This design was run with a modified .lib file in place of the original IHP SG13G2 PDK's. Gate delays, capacitances and power were changed (see the excerpt below), so these are not the results of the original IHP SG13G2. The PDK's .lef, .gds and wire RC files are unchanged.

<file path="config.mk">
export PLATFORM = ihp-sg13g2
export DESIGN_NAME = matrix_write_sequencer
export DESIGN_NICKNAME = d
export VERILOG_FILES = /design/src/rtl/matrix_pkg.sv /design/src/rtl/cell_index_counter.sv /design/src/rtl/matrix_write_sequencer.sv
export SDC_FILE = /design/constraint.sdc
export NUM_CORES = 1
export LEC_CHECK = 0
export BUFFER_PORTS_ARGS = -buffer_cell sg13g2_buf_1
export CORE_UTILIZATION = 58
export DETAILED_ROUTE_END_ITERATION = 12
export LIB_FILES = /design/modified/sg13g2_stdcell_typ_1p20V_25C.lib
export PLACE_DENSITY = 0.95
export SETUP_SLACK_MARGIN = 0.1
export SYNTH_ARGS = -nofsm -noshare
export SYNTH_HDL_FRONTEND = slang
export SYNTH_SLANG_ARGS = --single-unit
export TNS_END_PERCENT = 30
</file>
<file path="constraint.sdc">
create_clock -name clk -period 1.7 [get_ports clk]
set_input_delay 0.085 -clock clk [delete_from_list [all_inputs] [get_ports clk]]
set_output_delay 0.085 -clock clk [all_outputs]
set_load 0.05 [all_outputs]
</file>
<file path="src/rtl/matrix_pkg.sv">
// matrix_pkg: shared geometry, opcodes, bank word layout and sequencer state encoding
// for the 5x5 x 8-bit register bank command path.
package matrix_pkg;
    localparam int ROWS = 5;
    localparam int COLS = 5;
    localparam int DATA_W = 8;
    localparam int BANK_W = DATA_W + 6;
    localparam int COL_LSB = 0;
    localparam int ROW_LSB = 3;
    localparam int DATA_LSB = 6;
    localparam logic [2:0] ROW_MAX = 3'(ROWS - 1);
    localparam logic [2:0] COL_MAX = 3'(COLS - 1);
    localparam logic [1:0] OP_WRITE_CELL = 2'b00;
    localparam logic [1:0] OP_FILL_ROW = 2'b01;
    localparam logic [1:0] OP_FILL_ALL = 2'b10;
    localparam logic [1:0] OP_CLEAR = 2'b11;

    typedef enum logic [1:0] {
        S_IDLE = 2'd0,
        S_RUN = 2'd1,
        S_DONE = 2'd2
    } seqStateT;

    function automatic logic [BANK_W-1:0] packWord(
        input logic [DATA_W-1:0] data,
        input logic [2:0] row,
        input logic [2:0] col
    );
        logic [BANK_W-1:0] word;
        word = '0;
        word[DATA_LSB +: DATA_W] = data;
        word[ROW_LSB +: 3] = row;
        word[COL_LSB +: 3] = col;
        return word;
    endfunction
endpackage

</file>
<file path="src/rtl/cell_index_counter.sv">
// cell_index_counter: row/col walker for bank fills; col wraps into the next row
// unless the row is locked, and 'last' marks the terminal cell so the walk never overruns.
module cell_index_counter
    import matrix_pkg::*;
(
    input  logic       clk,
    input  logic       reset_n,
    input  logic       load,
    input  logic       step,
    input  logic       lockRow,
    input  logic [2:0] rowIn,
    input  logic [2:0] colIn,
    output logic [2:0] row,
    output logic [2:0] col,
    output logic       last
);
    logic rowLocked;

    assign last = (col == COL_MAX) && (rowLocked || row == ROW_MAX);

    always_ff @(posedge clk or negedge reset_n) begin
        if (!reset_n) begin
            row <= '0;
            col <= '0;
            rowLocked <= 1'b0;
        end else if (load) begin
            row <= rowIn;
            col <= colIn;
            rowLocked <= lockRow;
        end else if (step && !last) begin
            col <= (col == COL_MAX) ? 3'd0 : col + 3'd1;
            row <= (col == COL_MAX && !rowLocked) ? row + 3'd1 : row;
        end
    end
endmodule

</file>
<file path="src/rtl/matrix_write_sequencer.sv">
// matrix_write_sequencer: valid/ready command front-end sequencing writes and clears into
// the register bank; bank-side signals launch on negedge so the gated bank clock sees one clean pulse per write.
module matrix_write_sequencer
    import matrix_pkg::*;
(
    input  logic              clk,
    input  logic              reset_n,
    input  logic              cmd_valid,
    output logic              cmd_ready,
    input  logic [1:0]        cmd_op,
    input  logic [2:0]        cmd_row,
    input  logic [2:0]        cmd_col,
    input  logic [DATA_W-1:0] cmd_data,
    output logic [BANK_W-1:0] bank_data_in,
    output logic              bank_write,
    output logic              bank_clear,
    output logic              busy,
    output logic              done,
    output logic              err,
    input  logic              err_clr
);
    seqStateT state;
    logic [1:0] op;
    logic [DATA_W-1:0] data;
    logic [2:0] row, col;
    logic last, accept, badCmd, armed, singleOp;

    assign accept = cmd_valid && state == S_IDLE;
    assign badCmd = (cmd_op == OP_WRITE_CELL && (cmd_row > ROW_MAX || cmd_col > COL_MAX))
                 || (cmd_op == OP_FILL_ROW && cmd_row > ROW_MAX);
    assign armed = state == S_RUN;
    assign singleOp = op == OP_WRITE_CELL || op == OP_CLEAR;
    assign busy = !cmd_ready;

    cell_index_counter idx (
        .clk(clk),
        .reset_n(reset_n),
        .load(accept),
        .step(armed),
        .lockRow(cmd_op == OP_FILL_ROW),
        .rowIn(cmd_op == OP_FILL_ALL ? 3'd0 : cmd_row),
        .colIn(cmd_op == OP_WRITE_CELL ? cmd_col : 3'd0),
        .row(row),
        .col(col),
        .last(last)
    );

    // err_clr is applied first so a rejection on the same edge wins
    always_ff @(posedge clk or negedge reset_n) begin
        if (!reset_n) begin
            state <= S_IDLE;
            cmd_ready <= 1'b1;
            done <= 1'b0;
            err <= 1'b0;
            op <= OP_WRITE_CELL;
            data <= '0;
        end else begin
            done <= 1'b0;
            if (err_clr) err <= 1'b0;
            case (state)
                S_IDLE: if (cmd_valid) begin
                    cmd_ready <= 1'b0;
                    op <= cmd_op;
                    data <= cmd_data;
                    state <= badCmd ? S_DONE : S_RUN;
                    done <= badCmd;
                    if (badCmd) err <= 1'b1;
                end
                S_RUN: if (singleOp || last) begin
                    state <= S_DONE;
                    done <= 1'b1;
                end
                S_DONE: begin
                    state <= S_IDLE;
                    cmd_ready <= 1'b1;
                end
                default: state <= S_IDLE;
            endcase
        end
    end

    // strobe armed for the next posedge rises here and drops a half cycle after it
    always_ff @(negedge clk or negedge reset_n) begin
        if (!reset_n) begin
            bank_data_in <= '0;
            bank_write <= 1'b0;
            bank_clear <= 1'b0;
        end else begin
            bank_write <= armed && op != OP_CLEAR;
            bank_clear <= armed && op == OP_CLEAR;
            if (armed && op != OP_CLEAR) bank_data_in <= packWord(data, row, col);
        end
    end
endmodule
</file>
<file path="ihp-sg13g2_excerpts/config.mk">
# From ihp-sg13g2/config.mk (excerpt)
# A value set with ?= is a default, which the design's own settings replace.
export DONT_USE_CELLS += \
sg13g2_lgcp_1 \
sg13g2_sighold \
sg13g2_slgcp_1 \
sg13g2_dfrbp_2
export MIN_ROUTING_LAYER    ?= Metal2
export MAX_ROUTING_LAYER    ?= Metal5
</file>
<file path="ihp-sg13g2_excerpts/tech.lef">
# From ihp-sg13g2/lef/sg13g2_tech.lef (excerpt)
LAYER Metal2
  TYPE ROUTING ;
  DIRECTION VERTICAL ;
  PITCH 0.48 ;
  WIDTH 0.20 ;
END Metal2
LAYER Metal3
  TYPE ROUTING ;
  DIRECTION HORIZONTAL ;
  PITCH 0.42 ;
  WIDTH 0.20 ;
END Metal3
LAYER Metal4
  TYPE ROUTING ;
  DIRECTION VERTICAL ;
  PITCH 0.48 ;
  WIDTH 0.20 ;
END Metal4
LAYER Metal5
  TYPE ROUTING ;
  DIRECTION HORIZONTAL ;
  PITCH 0.42 ;
  WIDTH 0.20 ;
END Metal5
# From ihp-sg13g2/lef/sg13g2_stdcell.lef (excerpt)
SITE CoreSite
  CLASS CORE ;
  SIZE 0.48 BY 3.78 ;
END CoreSite
</file>
<file path="ihp-sg13g2_excerpts/setRC.tcl">
# From ihp-sg13g2/setRC.tcl (excerpt)
# kohm/um and pF/um, for estimates until the routed wires are extracted.
set_layer_rc -layer Metal2 -resistance 2.53519E-03 -capacitance 1.69121E-04
set_layer_rc -layer Metal3 -resistance 1.54329E-03 -capacitance 1.82832E-04
set_layer_rc -layer Metal4 -resistance 6.31424E-04 -capacitance 1.66454E-04
set_layer_rc -layer Metal5 -resistance 6.84051E-04 -capacitance 8.57431E-05
set_wire_rc -signal -resistance 2.07259E-03 -capacitance 1.73072E-04
set_wire_rc -clock -resistance 2.48603E-03 -capacitance 1.44812E-04
</file>
<file path="ihp-sg13g2_excerpts/modified/cells.lib">
/* modified .lib: these are not the original PDK's values */
/* Excerpt of the modified library that the flow read. It holds, for a selection of cell families,
   the type with the most instances after synthesis (run 1). The tables are samples, cut to their
   first index points. Everything else is left out. */
/* /design/modified/sg13g2_stdcell_typ_1p20V_25C.lib (modified) */
library (sg13g2_stdcell_typ_1p20V_25C) {
  delay_model : table_lookup;
  capacitive_load_unit (1,pf);
  leakage_power_unit : "1pW";
  time_unit : "1ns";
  voltage_unit : "1V";
  nom_voltage : 1.2;
  power_lut_template (POWER_7x7ds1) {
    variable_1 : input_transition_time;
    variable_2 : total_output_net_capacitance;
  }
  lu_table_template (TIMING_DELAY_7x7ds1) {
    variable_1 : input_net_transition;
    variable_2 : total_output_net_capacitance;
  }
  power_lut_template (passive_POWER_7x1ds1) {
    variable_1 : input_transition_time;
  }
  cell (sg13g2_a21oi_1) {
    area : 9.072;
    cell_leakage_power : 90.4368;
    pin (Y) {
      direction : "output";
      function : "!((A1*A2)+B1)";
      timing () {
        related_pin : "A1";
        timing_sense : negative_unate;
        timing_type : combinational;
        cell_rise (TIMING_DELAY_7x7ds1) {
          index_1 ("0.0186, 0.0966");
          index_2 ("0.001, 0.0234");
          values ( \
            "0.0389355, 0.148323", \
            "0.0602977, 0.175264" \
          );
        }
      }
    }
    pin (A1) {
      direction : "input";
      capacitance : 0.00313448;
      rise_capacitance : 0.00310536;
      fall_capacitance : 0.0031636;
    }
    pin (A2) {
      direction : "input";
      capacitance : 0.00317147;
      rise_capacitance : 0.00321965;
      fall_capacitance : 0.00312329;
    }
    pin (B1) {
      direction : "input";
      capacitance : 0.00299342;
      rise_capacitance : 0.00306675;
      fall_capacitance : 0.0029201;
    }
  }
  cell (sg13g2_and3_1) {
    area : 12.7008;
    cell_leakage_power : 146.662;
    pin (X) {
      direction : "output";
      function : "(A*B*C)";
      timing () {
        related_pin : "A";
        timing_sense : positive_unate;
        timing_type : combinational;
        cell_rise (TIMING_DELAY_7x7ds1) {
          index_1 ("0.0186, 0.0966");
          index_2 ("0.001, 0.0234");
          values ( \
            "0.0746173, 0.137372", \
            "0.101011, 0.164189" \
          );
        }
      }
    }
    pin (A) {
      direction : "input";
      capacitance : 0.00210465;
      rise_capacitance : 0.00209874;
      fall_capacitance : 0.00211055;
    }
    pin (B) {
      direction : "input";
      capacitance : 0.00208696;
      rise_capacitance : 0.00212192;
      fall_capacitance : 0.002052;
    }
    pin (C) {
      direction : "input";
      capacitance : 0.00209366;
      rise_capacitance : 0.00213859;
      fall_capacitance : 0.00204873;
    }
  }
  cell (sg13g2_buf_8) {
    area : 23.5872;
    cell_leakage_power : 651.129;
    pin (X) {
      direction : "output";
      function : "A";
      timing () {
        related_pin : "A";
        timing_sense : positive_unate;
        timing_type : combinational;
        cell_rise (TIMING_DELAY_7x7ds1) {
          index_1 ("0.0186, 0.0966, 0.174");
          index_2 ("0.001, 0.1872");
          values ( \
            "0.0419028, 0.0965332", \
            "0.0702589, 0.125771", \
            "0.088707, 0.145692" \
          );
        }
      }
    }
    pin (A) {
      direction : "input";
      capacitance : 0.00899407;
      rise_capacitance : 0.00914429;
      fall_capacitance : 0.00884386;
    }
  }
  cell (sg13g2_dfrbpq_1) {
    area : 48.9888;
    cell_leakage_power : 326.73;
    pin (Q) {
      direction : "output";
      function : "IQ";
      timing () {
        related_pin : "CLK";
        timing_sense : non_unate;
        timing_type : rising_edge;
        cell_rise (TIMING_DELAY_7x7ds1) {
          index_1 ("0.0186, 0.0966");
          index_2 ("0.001, 0.0234, 0.039");
          values ( \
            "0.148496, 0.210478, 0.251628", \
            "0.184189, 0.246717, 0.287977" \
          );
        }
      }
    }
    pin (CLK) {
      direction : "input";
      capacitance : 0.00274198;
      rise_capacitance : 0.00293966;
      fall_capacitance : 0.00251136;
      internal_power () {
        rise_power (passive_POWER_7x1ds1) {
          index_1 ("0.0186, 0.0966");
          values ( \
            "0.00983165, 0.00948784" \
          );
        }
      }
    }
    pin (D) {
      direction : "input";
      capacitance : 0.00140542;
      rise_capacitance : 0.00139543;
      fall_capacitance : 0.00141542;
    }
    pin (RESET_B) {
      direction : "input";
      capacitance : 0.00503579;
      rise_capacitance : 0.00504562;
      fall_capacitance : 0.0050276;
    }
    ff (IQ,IQN) {
      clear : "RESET_B'";
      clocked_on : "CLK";
      next_state : "D";
    }
  }
  cell (sg13g2_inv_1) {
    area : 5.4432;
    cell_leakage_power : 32.7617;
    pin (Y) {
      direction : "output";
      function : "!(A)";
      timing () {
        related_pin : "A";
        timing_sense : negative_unate;
        timing_type : combinational;
        cell_rise (TIMING_DELAY_7x7ds1) {
          index_1 ("0.0186, 0.0966, 0.174");
          index_2 ("0.001, 0.0234");
          values ( \
            "0.0150122, 0.0619747", \
            "0.0290784, 0.0929867", \
            "0.0361053, 0.117552" \
          );
        }
      }
    }
    pin (A) {
      direction : "input";
      capacitance : 0.00318287;
      rise_capacitance : 0.00324031;
      fall_capacitance : 0.00312544;
    }
  }
  cell (sg13g2_mux2_1) {
    area : 18.144;
    cell_leakage_power : 184.754;
    pin (X) {
      direction : "output";
      function : "(!S*A0)+(S*A1)";
      timing () {
        related_pin : "A0";
        timing_sense : positive_unate;
        timing_type : combinational;
        cell_rise (TIMING_DELAY_7x7ds1) {
          index_1 ("0.0186, 0.0966, 0.174");
          index_2 ("0.001, 0.0234, 0.039");
          values ( \
            "0.0614324, 0.116346, 0.150862", \
            "0.0890472, 0.144219, 0.178811", \
            "0.107839, 0.163705, 0.198408" \
          );
        }
      }
      internal_power () {
        related_pin : "S";
        rise_power (POWER_7x7ds1) {
          index_1 ("0.0186, 0.0966, 0.174");
          index_2 ("0.001, 0.0234, 0.039");
          values ( \
            "0.00662604, 0.00690388, 0.00692396", \
            "0.00655936, 0.00682311, 0.00686574", \
            "0.00653659, 0.00674865, 0.00679362" \
          );
        }
      }
    }
    pin (A0) {
      direction : "input";
      capacitance : 0.00291958;
      rise_capacitance : 0.00296416;
      fall_capacitance : 0.00287498;
    }
    pin (A1) {
      direction : "input";
      capacitance : 0.00302884;
      rise_capacitance : 0.00307325;
      fall_capacitance : 0.00298444;
    }
    pin (S) {
      direction : "input";
      capacitance : 0.00530283;
      rise_capacitance : 0.00535142;
      fall_capacitance : 0.00525423;
    }
  }
  cell (sg13g2_nand2_1) {
    area : 7.2576;
    cell_leakage_power : 65.8089;
    pin (Y) {
      direction : "output";
      function : "!(A*B)";
      timing () {
        related_pin : "A";
        timing_sense : negative_unate;
        timing_type : combinational;
        cell_rise (TIMING_DELAY_7x7ds1) {
          index_1 ("0.0186, 0.0966, 0.174");
          index_2 ("0.001, 0.0234");
          values ( \
            "0.0154482, 0.059065", \
            "0.0297198, 0.0880688", \
            "0.0368419, 0.111049" \
          );
        }
      }
    }
    pin (A) {
      direction : "input";
      capacitance : 0.00279935;
      rise_capacitance : 0.00283981;
      fall_capacitance : 0.00275889;
    }
    pin (B) {
      direction : "input";
      capacitance : 0.00288878;
      rise_capacitance : 0.00300315;
      fall_capacitance : 0.00277439;
    }
  }
  cell (sg13g2_nor2_1) {
    area : 7.2576;
    cell_leakage_power : 45.6079;
    pin (Y) {
      direction : "output";
      function : "!(A+B)";
      timing () {
        related_pin : "A";
        timing_sense : negative_unate;
        timing_type : combinational;
        cell_rise (TIMING_DELAY_7x7ds1) {
          index_1 ("0.0186, 0.0966, 0.174");
          index_2 ("0.001, 0.0234, 0.039");
          values ( \
            "0.0377531, 0.155625, 0.236426", \
            "0.0590495, 0.183636, 0.264709", \
            "0.0706212, 0.208076, 0.290183" \
          );
        }
      }
    }
    pin (A) {
      direction : "input";
      capacitance : 0.00288865;
      rise_capacitance : 0.00286157;
      fall_capacitance : 0.00291572;
    }
    pin (B) {
      direction : "input";
      capacitance : 0.00277311;
      rise_capacitance : 0.00284313;
      fall_capacitance : 0.00270307;
    }
  }
  cell (sg13g2_o21ai_1) {
    area : 9.072;
    cell_leakage_power : 89.9144;
    pin (Y) {
      direction : "output";
      function : "!((A1+A2)*B1)";
      timing () {
        related_pin : "A1";
        timing_sense : negative_unate;
        timing_type : combinational;
        cell_rise (TIMING_DELAY_7x7ds1) {
          index_1 ("0.0186, 0.0966");
          index_2 ("0.001, 0.0234, 0.039");
          values ( \
            "0.0701836, 0.234808, 0.347533", \
            "0.100116, 0.268834, 0.381856" \
          );
        }
      }
      internal_power () {
        related_pin : "B1";
        rise_power (POWER_7x7ds1) {
          index_1 ("0.0186, 0.0966, 0.174");
          index_2 ("0.001, 0.0234, 0.039");
          values ( \
            "0.00115651, 0.00150723, 0.00150202", \
            "0.00105178, 0.00134604, 0.00137266", \
            "0.00115304, 0.00124726, 0.00134038" \
          );
        }
      }
    }
    pin (A1) {
      direction : "input";
      capacitance : 0.00354013;
      rise_capacitance : 0.00363739;
      fall_capacitance : 0.00344287;
    }
    pin (A2) {
      direction : "input";
      capacitance : 0.00350763;
      rise_capacitance : 0.00370392;
      fall_capacitance : 0.00331134;
    }
    pin (B1) {
      direction : "input";
      capacitance : 0.00337011;
      rise_capacitance : 0.0034646;
      fall_capacitance : 0.00327562;
    }
  }
  cell (sg13g2_or3_1) {
    area : 12.7008;
    cell_leakage_power : 87.7846;
    pin (X) {
      direction : "output";
      function : "(A+B+C)";
      timing () {
        related_pin : "A";
        timing_sense : positive_unate;
        timing_type : combinational;
        cell_rise (TIMING_DELAY_7x7ds1) {
          index_1 ("0.0186, 0.0966");
          index_2 ("0.001, 0.0234, 0.039");
          values ( \
            "0.0664931, 0.136163, 0.181184", \
            "0.108605, 0.178681, 0.223661" \
          );
        }
      }
    }
    pin (A) {
      direction : "input";
      capacitance : 0.00262017;
      rise_capacitance : 0.00263086;
      fall_capacitance : 0.0026095;
    }
    pin (B) {
      direction : "input";
      capacitance : 0.00255291;
      rise_capacitance : 0.00259002;
      fall_capacitance : 0.00251579;
    }
    pin (C) {
      direction : "input";
      capacitance : 0.00242711;
      rise_capacitance : 0.00252438;
      fall_capacitance : 0.00232985;
    }
  }
  cell (sg13g2_xnor2_1) {
    area : 14.5152;
    cell_leakage_power : 165.552;
    pin (Y) {
      direction : "output";
      function : "!(A^B)";
      timing () {
        related_pin : "A";
        timing_sense : non_unate;
        timing_type : combinational;
        cell_rise (TIMING_DELAY_7x7ds1) {
          index_1 ("0.0186, 0.0966, 0.174");
          index_2 ("0.001, 0.0234, 0.039");
          values ( \
            "0.0456927, 0.156589, 0.232131", \
            "0.0688278, 0.18361, 0.259458", \
            "0.0831996, 0.206948, 0.283452" \
          );
        }
      }
    }
    pin (A) {
      direction : "input";
      capacitance : 0.00590288;
      rise_capacitance : 0.00593773;
      fall_capacitance : 0.00586803;
    }
    pin (B) {
      direction : "input";
      capacitance : 0.00534273;
      rise_capacitance : 0.00536509;
      fall_capacitance : 0.00532036;
    }
  }
}
</file>
(results with the modified .lib)
# Yosys cells after proc, flatten, opt, wreduce, memory -nomap -nowiden
# Cells that the tools add are included.
[totals] register_bits=38 inputBits=20 out_inout_bits=20 wordCells=73
[classes] n_addsub=2 n_lt_le_gt_ge=2 eq_ne=10 muxes=21 reduce_logical=26
[op_table] operator="two-way mux 3 bit" count=8
[op_table] operator="logical AND 1 bit" count=8
[op_table] operator="AND reduction 2 bit" count=4
[op_table] operator="two-way mux 1 bit" count=7
[op_table] operator="adder 3 x 1 -> 3 bit (second input constant)" count=2
[op_table] operator="== test 2 bit (second input constant)" count=3
[op_table] operator="== test 3 bit (second input constant)" count=2
[op_table] operator="greater-than comparator 3 bit (second input constant)" count=2
[op_table] operator="logical NOT 2 bit" count=3
[op_table] operator="two-way mux 2 bit" count=3
[op_table] operator="nonzero test 2 bit" count=3
[op_table] operator="logical OR 1 bit" count=5
[op_table] operator="== test 2 x 1 -> 1 bit (second input constant)" count=2
[op_table] operator="inequality test 2 bit (second input constant)" count=2
[op_table] operator="case mux 1 bit (2 select lines)" count=2
[op_table] operator="case mux 2 bit (2 select lines)" count=1
[op_table] operator="logical NOT 1 bit" count=3
[op_table] operator="inequality test 2 x 1 -> 1 bit (second input constant)" count=1

# Logic depth before layout (Yosys ltp)
# Gate-level depths: netlist (run 1).
[depth] word_depth=7 depth_mapped=6 ltp_nobuf=4

# Cells and area by module
# Synthesis (run 1) repeated with hierarchy kept, for this count alone.
[unflattened] hier_cells=142 area_unflattened_um2=3088.1
[modules_own_cells] mod="matrix_write_sequencer" instances=1 cells_each=93 area_per_inst_um2=2315.1 seq_area_each_um2=1518.7
[modules_own_cells] mod="cell_index_counter" instances=1 cells_each=49 area_per_inst_um2=772.9 seq_area_each_um2=342.9

# Use of the excerpt's cells after synthesis (run 1)
[synth_cells_by_type] cell="dfrbpq_1" count=38 total_area_um2=1861.6
[synth_cells_by_type] cell="mux2_1" count=22 total_area_um2=399.2
[synth_cells_by_type] cell="o21ai_1" count=14 total_area_um2=127.0
[synth_cells_by_type] cell="nand2_1" count=10 total_area_um2=72.6
[synth_cells_by_type] cell="inv_1" count=10 total_area_um2=54.4
[synth_cells_by_type] cell="a21oi_1" count=8 total_area_um2=72.6
[synth_cells_by_type] cell="nor2_1" count=5 total_area_um2=36.3
[synth_cells_by_type] cell="xnor2_1" count=4 total_area_um2=58.1
[synth_cells_by_type] cell="buf_8" count=3 total_area_um2=70.8
[synth_cells_by_type] cell="and3_1" count=2 total_area_um2=25.4
[synth_cells_by_type] cell="or3_1" count=1 total_area_um2=12.7
[synth_cells_by_type] cell="types not in the excerpt (14)" count=27 total_area_um2=319.3
[synth_cells_by_type] cell="all cells" count=144 total_area_um2=3109.8

(results with the modified .lib)
==> impl_metrics.ini, run 1 <==
[synthesis]
post-synth-top-area-fraction = 0.5986
syn_nets = 164
synth_comb_area_leader = multiplexers
synth_top_area_cell = dfrbpq_1
synth-compound-area-share = 0.08050
synth_simple_gate_area_frac = 0.1260
syn_area_um2 = 3110
ys_warn_count = 1
ys_types = 25
synthMuxAreaShare = 0.1284
syn_inst = 144
ys_ff_latch = 38
postSynthAreaPerCell_um2 = 21.60
ys_seq_area_frac = 0.5986
synth_xor_xnor_area_share = 0.01867
synth_area_leaders = dfrbpq_1, mux2_1, o21ai_1, a21oi_1, nand2_1

[detailed_routing]
vias = 1366
antenna_left = 0
routed-wl-metal4_um = 372
dr_wl_metal3_um = 2252
drcViolationCount = 0
wl_per_cell_um = 26.79
detail_route.iter0.violations = 109
via_per_inst = 6.209
wirelength_metal2_um = 3268
drtPass1Iterations = 4
finalWirelength_um = 5893

[clocking]
clkLatencyLatePin_ps = 180
clockRootBuffer = buf_4
htreeDepth = 3
cts_tree = done
clockBufferDepth = 2
cts_sinks = 38
path_clk_slew_ps = 30
numCtsBuffers = 9

[worst_setup_path]
worstPathMaxFanout = 8
crit_chain = nor2b_2, nand2_2, buf_2, mux2_1
critical_path_buf_inv_count = 1
cp-start-kind = register
cp_top_family = flip-flops
crit_arrival_ps = 720
endpoint_kind = register
path_class = register to register
slowest_stage = dfrbpq_2
worst_ep_required_time_ps = 890
slowest_delay_ps = 190

[global_route]
globalRouteOverflowTotal = 0
antenna_found_initial = 0
grt_max_degree = 9
grtUsageTotal = 0.07277
grt_pass1_wl_um = 9381
grt_pass1_vias = 1360

[pwr]
switching_share = 0.3483
irDropWorstVdd_mv = 7.756
combPwrFrac = 0.325
power_frac_seq = 0.521
power_per_cell_area_nw_per_um2 = 930.7
p_int_mw = 2.222
p_clk_frac = 0.154
leakage_nw = 72.98
switchingPower_mw = 1.187
power.total_mw = 3.409

[floorplan]
die_width_um = 108.2
floorplan.initialDensity = 0.5935
rows = 19
nWellTaps = 0
num_io_pins = 40
coreArea_um2 = 5240
dieArea_um2 = 11710
fp.dieH_um = 108.2

[finish]
mostFrequentLayoutCells = buf_1, dfrbpq_1, inv_1
fin_area_um2 = 3663
diodes = 0
ff_latch_area_um2 = 1863
syn_to_final_growth_pct = 17.79
fill_cells = 227
drive_gt1_frac = 0.1000
fin_cells = 220
nets = 235
postLayoutCoreUtil = 0.6991
multi_input_area_um2 = 1103
final_common_cell = buf_1

[placement]
dpl_worst_slack_ps = 87.54
dp.cells = 188
place_area_um2 = 3375
hpwl_um = 4367
portBuffers = 39
gp_congestion = 0.4771

[run_status]
status = finished, final reports clean

[sta]
setup_tns_ps = 0
setup_ws_ps = 170.9
finalHoldViolations = 0
rsz0062_at_grt = no
setup_viol = 0
slew_headroom = 0.9257
maxSlewViolCount = 0
whs_ps = 69.90
fin_skew_ps = 20.02
tightest_slew_ps = 186.4
drv_fanout = 0

[hold_path]
hp-class = primary input to register

[job]
max-cap-violations = 0
## timing repair
action                                  in CTS  in global routing
endpoints found under the setup margin      13                 13
hold buffers                                 0                  0
gates resized for setup                      1                  3
setup buffers                                1                  0
## flip-flops by register name (all words and copies together) (netlist names)
register,flops
bank_clear,1
bank_data_in,14
bank_write,1
cmd_ready,1
data,8
done,1
err,1
idx.col,3
idx.row,3
idx.rowLocked,1
op,2
state,2
## per-layer routing
layer,track usage,vias up,share of wire
Metal1,-,675,-
Metal2,0.2146,634,0.55
Metal3,0.09347,57,0.38
Metal4,0,0,0.063
Metal5,0,-,0
## cells by family (layout without fill, tap and decap cells)
family                 Yosys count  after routing
buffers and inverters           15             91
AO/OA/AOI/OAI                   26             26
AND/OR/NAND/NOR                 39             39
flip-flops                      38             38
XOR/XNOR                         4              4
multiplexers                    22             22
## synthesized netlist by cell type
cell type / instances
and3_1: 2
nand2b_1: 8
nor4_2: 3
nor3_1: 1
a221oi_1: 1
o21ai_1: 14
mux2_1: 22
nor2b_1: 1
nand2b_2: 2
nand3_1: 3
or3_1: 1
dfrbpq_1: 38
inv_1: 10
buf_4: 1
nor2_2: 1
or2_1: 1
nand2_1: 10
a22oi_1: 1
buf_2: 1
a21o_1: 2
nor2_1: 5
xnor2_1: 4
buf_8: 3
a21oi_1: 8
nor2b_2: 1
## cell type report
type | count | share of cell area
clock buffer | 15 | 0.04953
clock inverter | 17 | 0.02526
inverter | 9 | 0.01337
multi-input combinational | 91 | 0.3011
sequential | 38 | 0.5087
timing repair buffer | 50 | 0.1020
## worst paths after layout
| check | from | end | slack [ps] | cells past startpoint |
|---|---|---|---|---|
| min in group asynchronous | reset_n | data[6]$_DFFE_PN0P_ | 210 | 1 |
| worst min-delay path | cmd_row[0] | idx.row[0]$_DFFE_PN0P_ | 70 | 3 |
| worst min register to register | bank_data_in[2]$_DFFE_NN0P_ | bank_data_in[2]$_DFFE_NN0P_ | 260 | 2 |
| worst max-delay path | state[0]$_DFFE_PN0P_ | bank_data_in[4]$_DFFE_NN0P_ | 170 | 4 |
| max in group asynchronous | reset_n | bank_data_in[3]$_DFFE_NN0P_ | 440 | 2 |
| worst max register to register | state[0]$_DFFE_PN0P_ | bank_data_in[4]$_DFFE_NN0P_ | 170 | 4 |
## power groups by stage
stage / sequential (mW) / combinational [mW] / clock [mW]
2_1_floorplan: 2.03 / 0.577 / 0.0417
3_3_place_gp: 1.75 / 1.04 / 0.0417
3_5_place_dp: 1.77 / 1.09 / 0.0417
4_1_cts: 1.77 / 1.11 / 0.530
5_1_grt: 1.81 / 1.19 / 0.587
6_report: 1.78 / 1.11 / 0.525
## worst min-delay path: stages
cell	delay (ps)
buf_1	50
nand3_1	20
o21ai_1	40
Note: power is estimated with default switching activity, not from simulation.
==> run 2, diff against run 1 <==
CELL_PAD_IN_SITES_DETAIL_PLACEMENT = 0   (was default)
CELL_PAD_IN_SITES_GLOBAL_PLACEMENT = 1   (was default)
CORE_UTILIZATION = 48   (was 58)
(results with the modified .lib)
==> run 2 against run 1 <==
Utilization shrank 9.3 points. Global-route usage shrank 1.5 points. Critical path depth is the same. Final area grew 0.20%. Die area is 14% higher. Power down 2.1%. Clock skew decreased by 8.2 ps. Via count fell by 11%. Sequential power about the same. Critical endpoint is now bank_data_in[9]$_DFFE_NN0P_. Clock power shrank 2%. Largest cell class unchanged.
==> impl_metrics.ini, run 2 (same netlist as run 1, synthesis figures left out) <==
[worst_setup_path]
worstPathMaxFanout = 5
cp-start-kind = register
endpoint_kind = register
path_class = register to register
ff2ff_path_depth = 4
reg2reg_to = bank_data_in[9]$_DFFE_NN0P_
worst_ep_required_time_ps = 900
rrSetupSlack_ps = 160
r2r_start = state[0]$_DFFE_PN0P_
crit_arrival_ps = 730

[global_route]
grt_max_degree = 9
grtUsageTotal = 0.05741
grt_pass1_wl_um = 8496
globalRouteOverflowTotal = 0
grt_pass1_vias = 1338
antenna_found_initial = 0

[finish]
reg_top3 = bank_data_in x14, data x8
top_register = bank_data_in
largest_register_ff_count = 14
final_common_cell = buf_1
mostFrequentLayoutCells = buf_1, dfrbpq_1, inv_1
drive_gt1_frac = 0.08969
fill_cells = 315
nets = 238
syn_to_final_growth_pct = 18.03
diodes = 0

[clocking]
htreeDepth = 3
cts_tree = done
numCtsBuffers = 9
clkLatencyLatePin_ps = 170
clockBufferDepth = 2
clockRootBuffer = buf_4
cts_sinks = 38
path_clk_slew_ps = 30

[placement]
portBuffers = 39
gp_congestion = 0.5231
dpl_worst_slack_ps = 82.12
hpwl_um = 4136

[detailed_routing]
detail_route.iter0.violations = 38
wirelength_metal2_um = 2874
dr_wl_metal3_um = 2239
wl_per_cell_um = 23.08
drcViolationCount = 0
via_per_inst = 5.444
antenna_left = 0
finalWirelength_um = 5146
routed-wl-metal4_um = 32
vias = 1214
drtPass1Iterations = 4

[sta]
slew_headroom = 0.9192
fin_skew_ps = 11.80
tightest_slew_ps = 202.6
whs_ps = 56.95
drv_fanout = 0
maxSlewViolCount = 0
setup_viol = 0
rsz0062_at_grt = no
finalHoldViolations = 0
setup_ws_ps = 162.1
setup_tns_ps = 0

[floorplan]
die_width_um = 115.5
num_io_pins = 40
dieArea_um2 = 13340
floorplan.initialDensity = 0.5132
rows = 20
nWellTaps = 0
fp.dieH_um = 115.5
coreArea_um2 = 6060

[hold_path]
hp-class = primary input to register
hold_depth = 2
hp-start = err_clr
min_to = err$_DFF_PN0_

[run_status]
status = finished, final reports clean

[pwr]
p_int_mw = 2.217
combPwrFrac = 0.321
power_frac_seq = 0.526
p_clk_frac = 0.154
switching_share = 0.3355
switchingPower_mw = 1.119
irDropWorstVdd_mv = 5.140
power_per_cell_area_nw_per_um2 = 909.0
power.total_mw = 3.336
leakage_nw = 96.77

[job]
max-cap-violations = 0
-- run 2: changes by cell type in the layout (fill, tap and decap cells not counted) --
cell	previous run	this run
buf_1	52	57
buf_4	11	9
nand2_2	1	0
buf_2	2	3
nand2_1	9	10
inv_1	26	25
-- run 2: repair_timing --
action | CTS | global route
hold endpoints to repair | 0 | 0
setup buffers | 0 | 1
hold buffers | 0 | 0
gates resized for setup | 1 | 1
endpoints found under the setup margin | 10 | 14
pin swaps | 0 | 0
-- run 2: how the worst max path moves through the flow --
stage,start,endpoint,slack (ps),cells after the start
5_1_grt,state[0]$_DFFE_PN0P_,bank_data_in[2]$_DFFE_NN0P_,100,4
6_report,state[0]$_DFFE_PN0P_,bank_data_in[9]$_DFFE_NN0P_,160,4
3_5_place_dp,state[0]$_DFFE_PN0P_,bank_data_in[10]$_DFFE_NN0P_,80,4
4_1_cts,state[0]$_DFFE_PN0P_,bank_data_in[9]$_DFFE_NN0P_,90,4
2_1_floorplan,state[0]$_DFFE_PN0P_,bank_data_in[1]$_DFFE_NN0P_,170,5
3_3_place_gp,state[0]$_DFFE_PN0P_,bank_data_in[12]$_DFFE_NN0P_,140,4
-- run 2: metrics by stage --
stage | instances | cell area (um2) | util
after floorplan | 144 | 3110 | -
after global placement | 191 | 3393 | 0.5599
after detailed placement | 191 | 3393 | 0.5599
after CTS | 222 | 3661 | 0.6042
after global routing | 223 | 3671 | 0.6057
final | 223 | 3671 | 0.6057
-- run 2: power by group through the flow --
stage	Clock (mW)	Sequential, mW	Combinational [mW]
5_1_grt	0.575	1.80	1.16
2_1_floorplan	0.0417	2.03	0.577
3_3_place_gp	0.0417	1.74	1.05
6_report	0.513	1.75	1.07
3_5_place_dp	0.0417	1.77	1.07
4_1_cts	0.523	1.76	1.08
-- run 2: final cells by class --
type	instances	area [um2]	share of cell area
clock inverters	16	87.09	0.02373
inverters	9	48.99	0.01335
multi-input cells	91	1100	0.2996
repair buffers	53	386.5	0.1053
flip-flops and latches	38	1863	0.5077
clock buffers	16	185.1	0.05042
-- run 2: worst max-delay path, stage by stage, from the launching register on --
cell      delay [ps]
dfrbpq_2         190
nor2b_2          100
nand2_1           50
buf_1            100
mux2_1           120
-- run 2: layer usage --
metal / share of wire / GRT usage
Metal3: 0.44 / 0.08750
Metal4: 0.0062 / 0
Metal5: 0 / 0
Metal2: 0.56 / 0.1502
==> run 3, diff against run 2 <==
==> constraint.sdc (replaced) <==
create_clock -name clk -period 1.7 [get_ports clk]
set_input_delay 0.34 -clock clk [delete_from_list [all_inputs] [get_ports clk]]
set_output_delay 0.34 -clock clk [all_outputs]
set_load 0.05 [all_outputs]
(results with the modified .lib)
==> run 3 against run 2 <==
Routed wire length rose by 9.4%. Clock-buffer cell count shrank 2. Hold slack improved by 210 ps. First-iteration DRC count is 58% higher. Cell count rose by 2.2%. Largest power group unchanged. Highest routed layer unchanged.
==> impl_metrics.ini, run 3 (same netlist as run 1, synthesis figures left out) <==
[sta]
drv_fanout = 0
setup_tns_ps = 0
rsz0062_at_grt = yes
maxSlewViolCount = 0
setup_viol = 0
whs_ps = 269.5
finalHoldViolations = 0
fin_skew_ps = 7.025
tightest_slew_ps = 195.6
slew_headroom = 0.9220

[worst_setup_path]
critical_path_buf_inv_count = 1
reg2reg_to = bank_data_in[6]$_DFFE_NN0P_
crit_arrival_ps = 1270
crit_chain = buf_8
ff2ff_path_depth = 4
slowest_delay_ps = 190
slowest_stage = dfrbpq_2
endpoint_kind = output pin
r2r_start = state[0]$_DFFE_PN0P_
worstPathMaxFanout = 2
path_class = register to output pin
worst_ep_required_time_ps = 1360
rrSetupSlack_ps = 160
cp-start-kind = register
cp_top_family = flip-flops
crit_start = bank_data_in[5]$_DFFE_NN0P_

[detailed_routing]
vias = 1298
detail_route.iter0.violations = 60
wirelength_metal2_um = 3162
antenna_left = 0
drcViolationCount = 0
routed-wl-metal4_um = 59
top_layer_used = Metal4
drtPass1Iterations = 4
wl_per_cell_um = 24.69
via_per_inst = 5.693
dr_wl_metal3_um = 2408
finalWirelength_um = 5630

[pwr]
combPwrFrac = 0.368
p_int_mw = 2.481
power.total_mw = 3.689
leakage_nw = 96.41
switchingPower_mw = 1.208
power_per_cell_area_nw_per_um2 = 917.5
power_frac_seq = 0.493
switching_share = 0.3274
p_clk_frac = 0.138
irDropWorstVdd_mv = 5.569

[placement]
place_area_um2 = 3435
hpwl_um = 4177
dp.cells = 190
gp_congestion = 0.5200
portBuffers = 39

[finish]
reg_top3 = bank_data_in x14, data x8
fill_cells = 284
ff_latch_area_um2 = 1889
nets = 243
final_common_cell = buf_1
drive_gt1_frac = 0.2325
syn_to_final_growth_pct = 29.29
mostFrequentLayoutCells = buf_1, inv_1, dfrbpq_1
top_register = bank_data_in
fin_cells = 228
fin_area_um2 = 4021
diodes = 0
multi_input_area_um2 = 1100
largest_register_ff_count = 14

[global_route]
grt_pass1_vias = 1368
grt_pass1_wl_um = 9014
antenna_found_initial = 0
globalRouteOverflowTotal = 0
grt_max_degree = 9
grtUsageTotal = 0.06170

[hold_path]
hold_depth = 2
hp-class = register to register
hp-start = cmd_ready$_DFFE_PN1P_
min_to = cmd_ready$_DFFE_PN1P_

[clocking]
htreeDepth = 3
cts_sinks = 38
numCtsBuffers = 9
hold_buffers = 0
cts_tree = done
clkLatencyLatePin_ps = 160
clockBufferDepth = 2
clockRootBuffer = buf_4
path_clk_slew_ps = 30

[floorplan]
nWellTaps = 0
fp.dieH_um = 115.5
die_width_um = 115.5
num_io_pins = 40
rows = 20
dieArea_um2 = 13340
floorplan.initialDensity = 0.5132
coreArea_um2 = 6060

[run_status]
status = finished, final reports clean

[job]
max-cap-violations = 0
-- run 3: changes by cell type in the layout (fill, tap and decap cells not counted), sizes merged --
cell | before | now
inv | 25 | 27
buf | 69 | 72
-- run 3: cell type report --
| class | instances | area share |
|---|---|---|
| Timing Repair Buffer | 58 | 0.1787 |
| Inverter | 9 | 0.01218 |
| Multi-Input combinational cell | 91 | 0.2735 |
| Sequential cell | 38 | 0.4698 |
| Clock buffer | 14 | 0.04152 |
| Clock inverter | 18 | 0.02437 |
-- run 3: how the worst max path moves through the flow --
| stage | to | depth (start not counted) |
|---|---|---|
| after detailed placement | bank_data_in[6]$_DFFE_NN0P_ | 4 |
| after floorplan | bank_data_in[1]$_DFFE_NN0P_ | 5 |
| final | bank_data_in[5] | 1 |
| after global routing | bank_data_in[5] | 1 |
| after CTS | bank_data_in[7] | 1 |
| after global placement | bank_data_in[6]$_DFFE_NN0P_ | 2 |
-- run 3: routing by layer --
layer,track usage,up-vias
Metal5,0,-
Metal4,0,0
Metal3,0.08515,12
Metal2,0.1733,598
Metal1,-,688
-- run 3: what timing repair did --
item / CTS / global route
pin swaps: 0 / 0
setup endpoints to repair: 25 / 30
setup buffers: 5 / 2
gates resized for setup: 56 / 8
-- run 3: power groups by stage --
stage	clock network (mW)	registers (mW)	logic (mW)
after CTS	0.508	1.81	1.35
after floorplan	0.0417	2.03	0.577
after global placement	0.0417	1.74	1.06
final	0.511	1.82	1.36
after detailed placement	0.0417	1.76	1.08
after global routing	0.594	1.86	1.46
-- run 3: stage by stage --
step / setup WS (ps) / util
2_1_floorplan: 172.6 / -
3_3_place_gp: 120.1 / 0.5668
3_5_place_dp: 94.42 / 0.5668
4_1_cts: 82.32 / 0.6581
5_1_grt: 56.58 / 0.6635
6_report: 94.53 / 0.6635
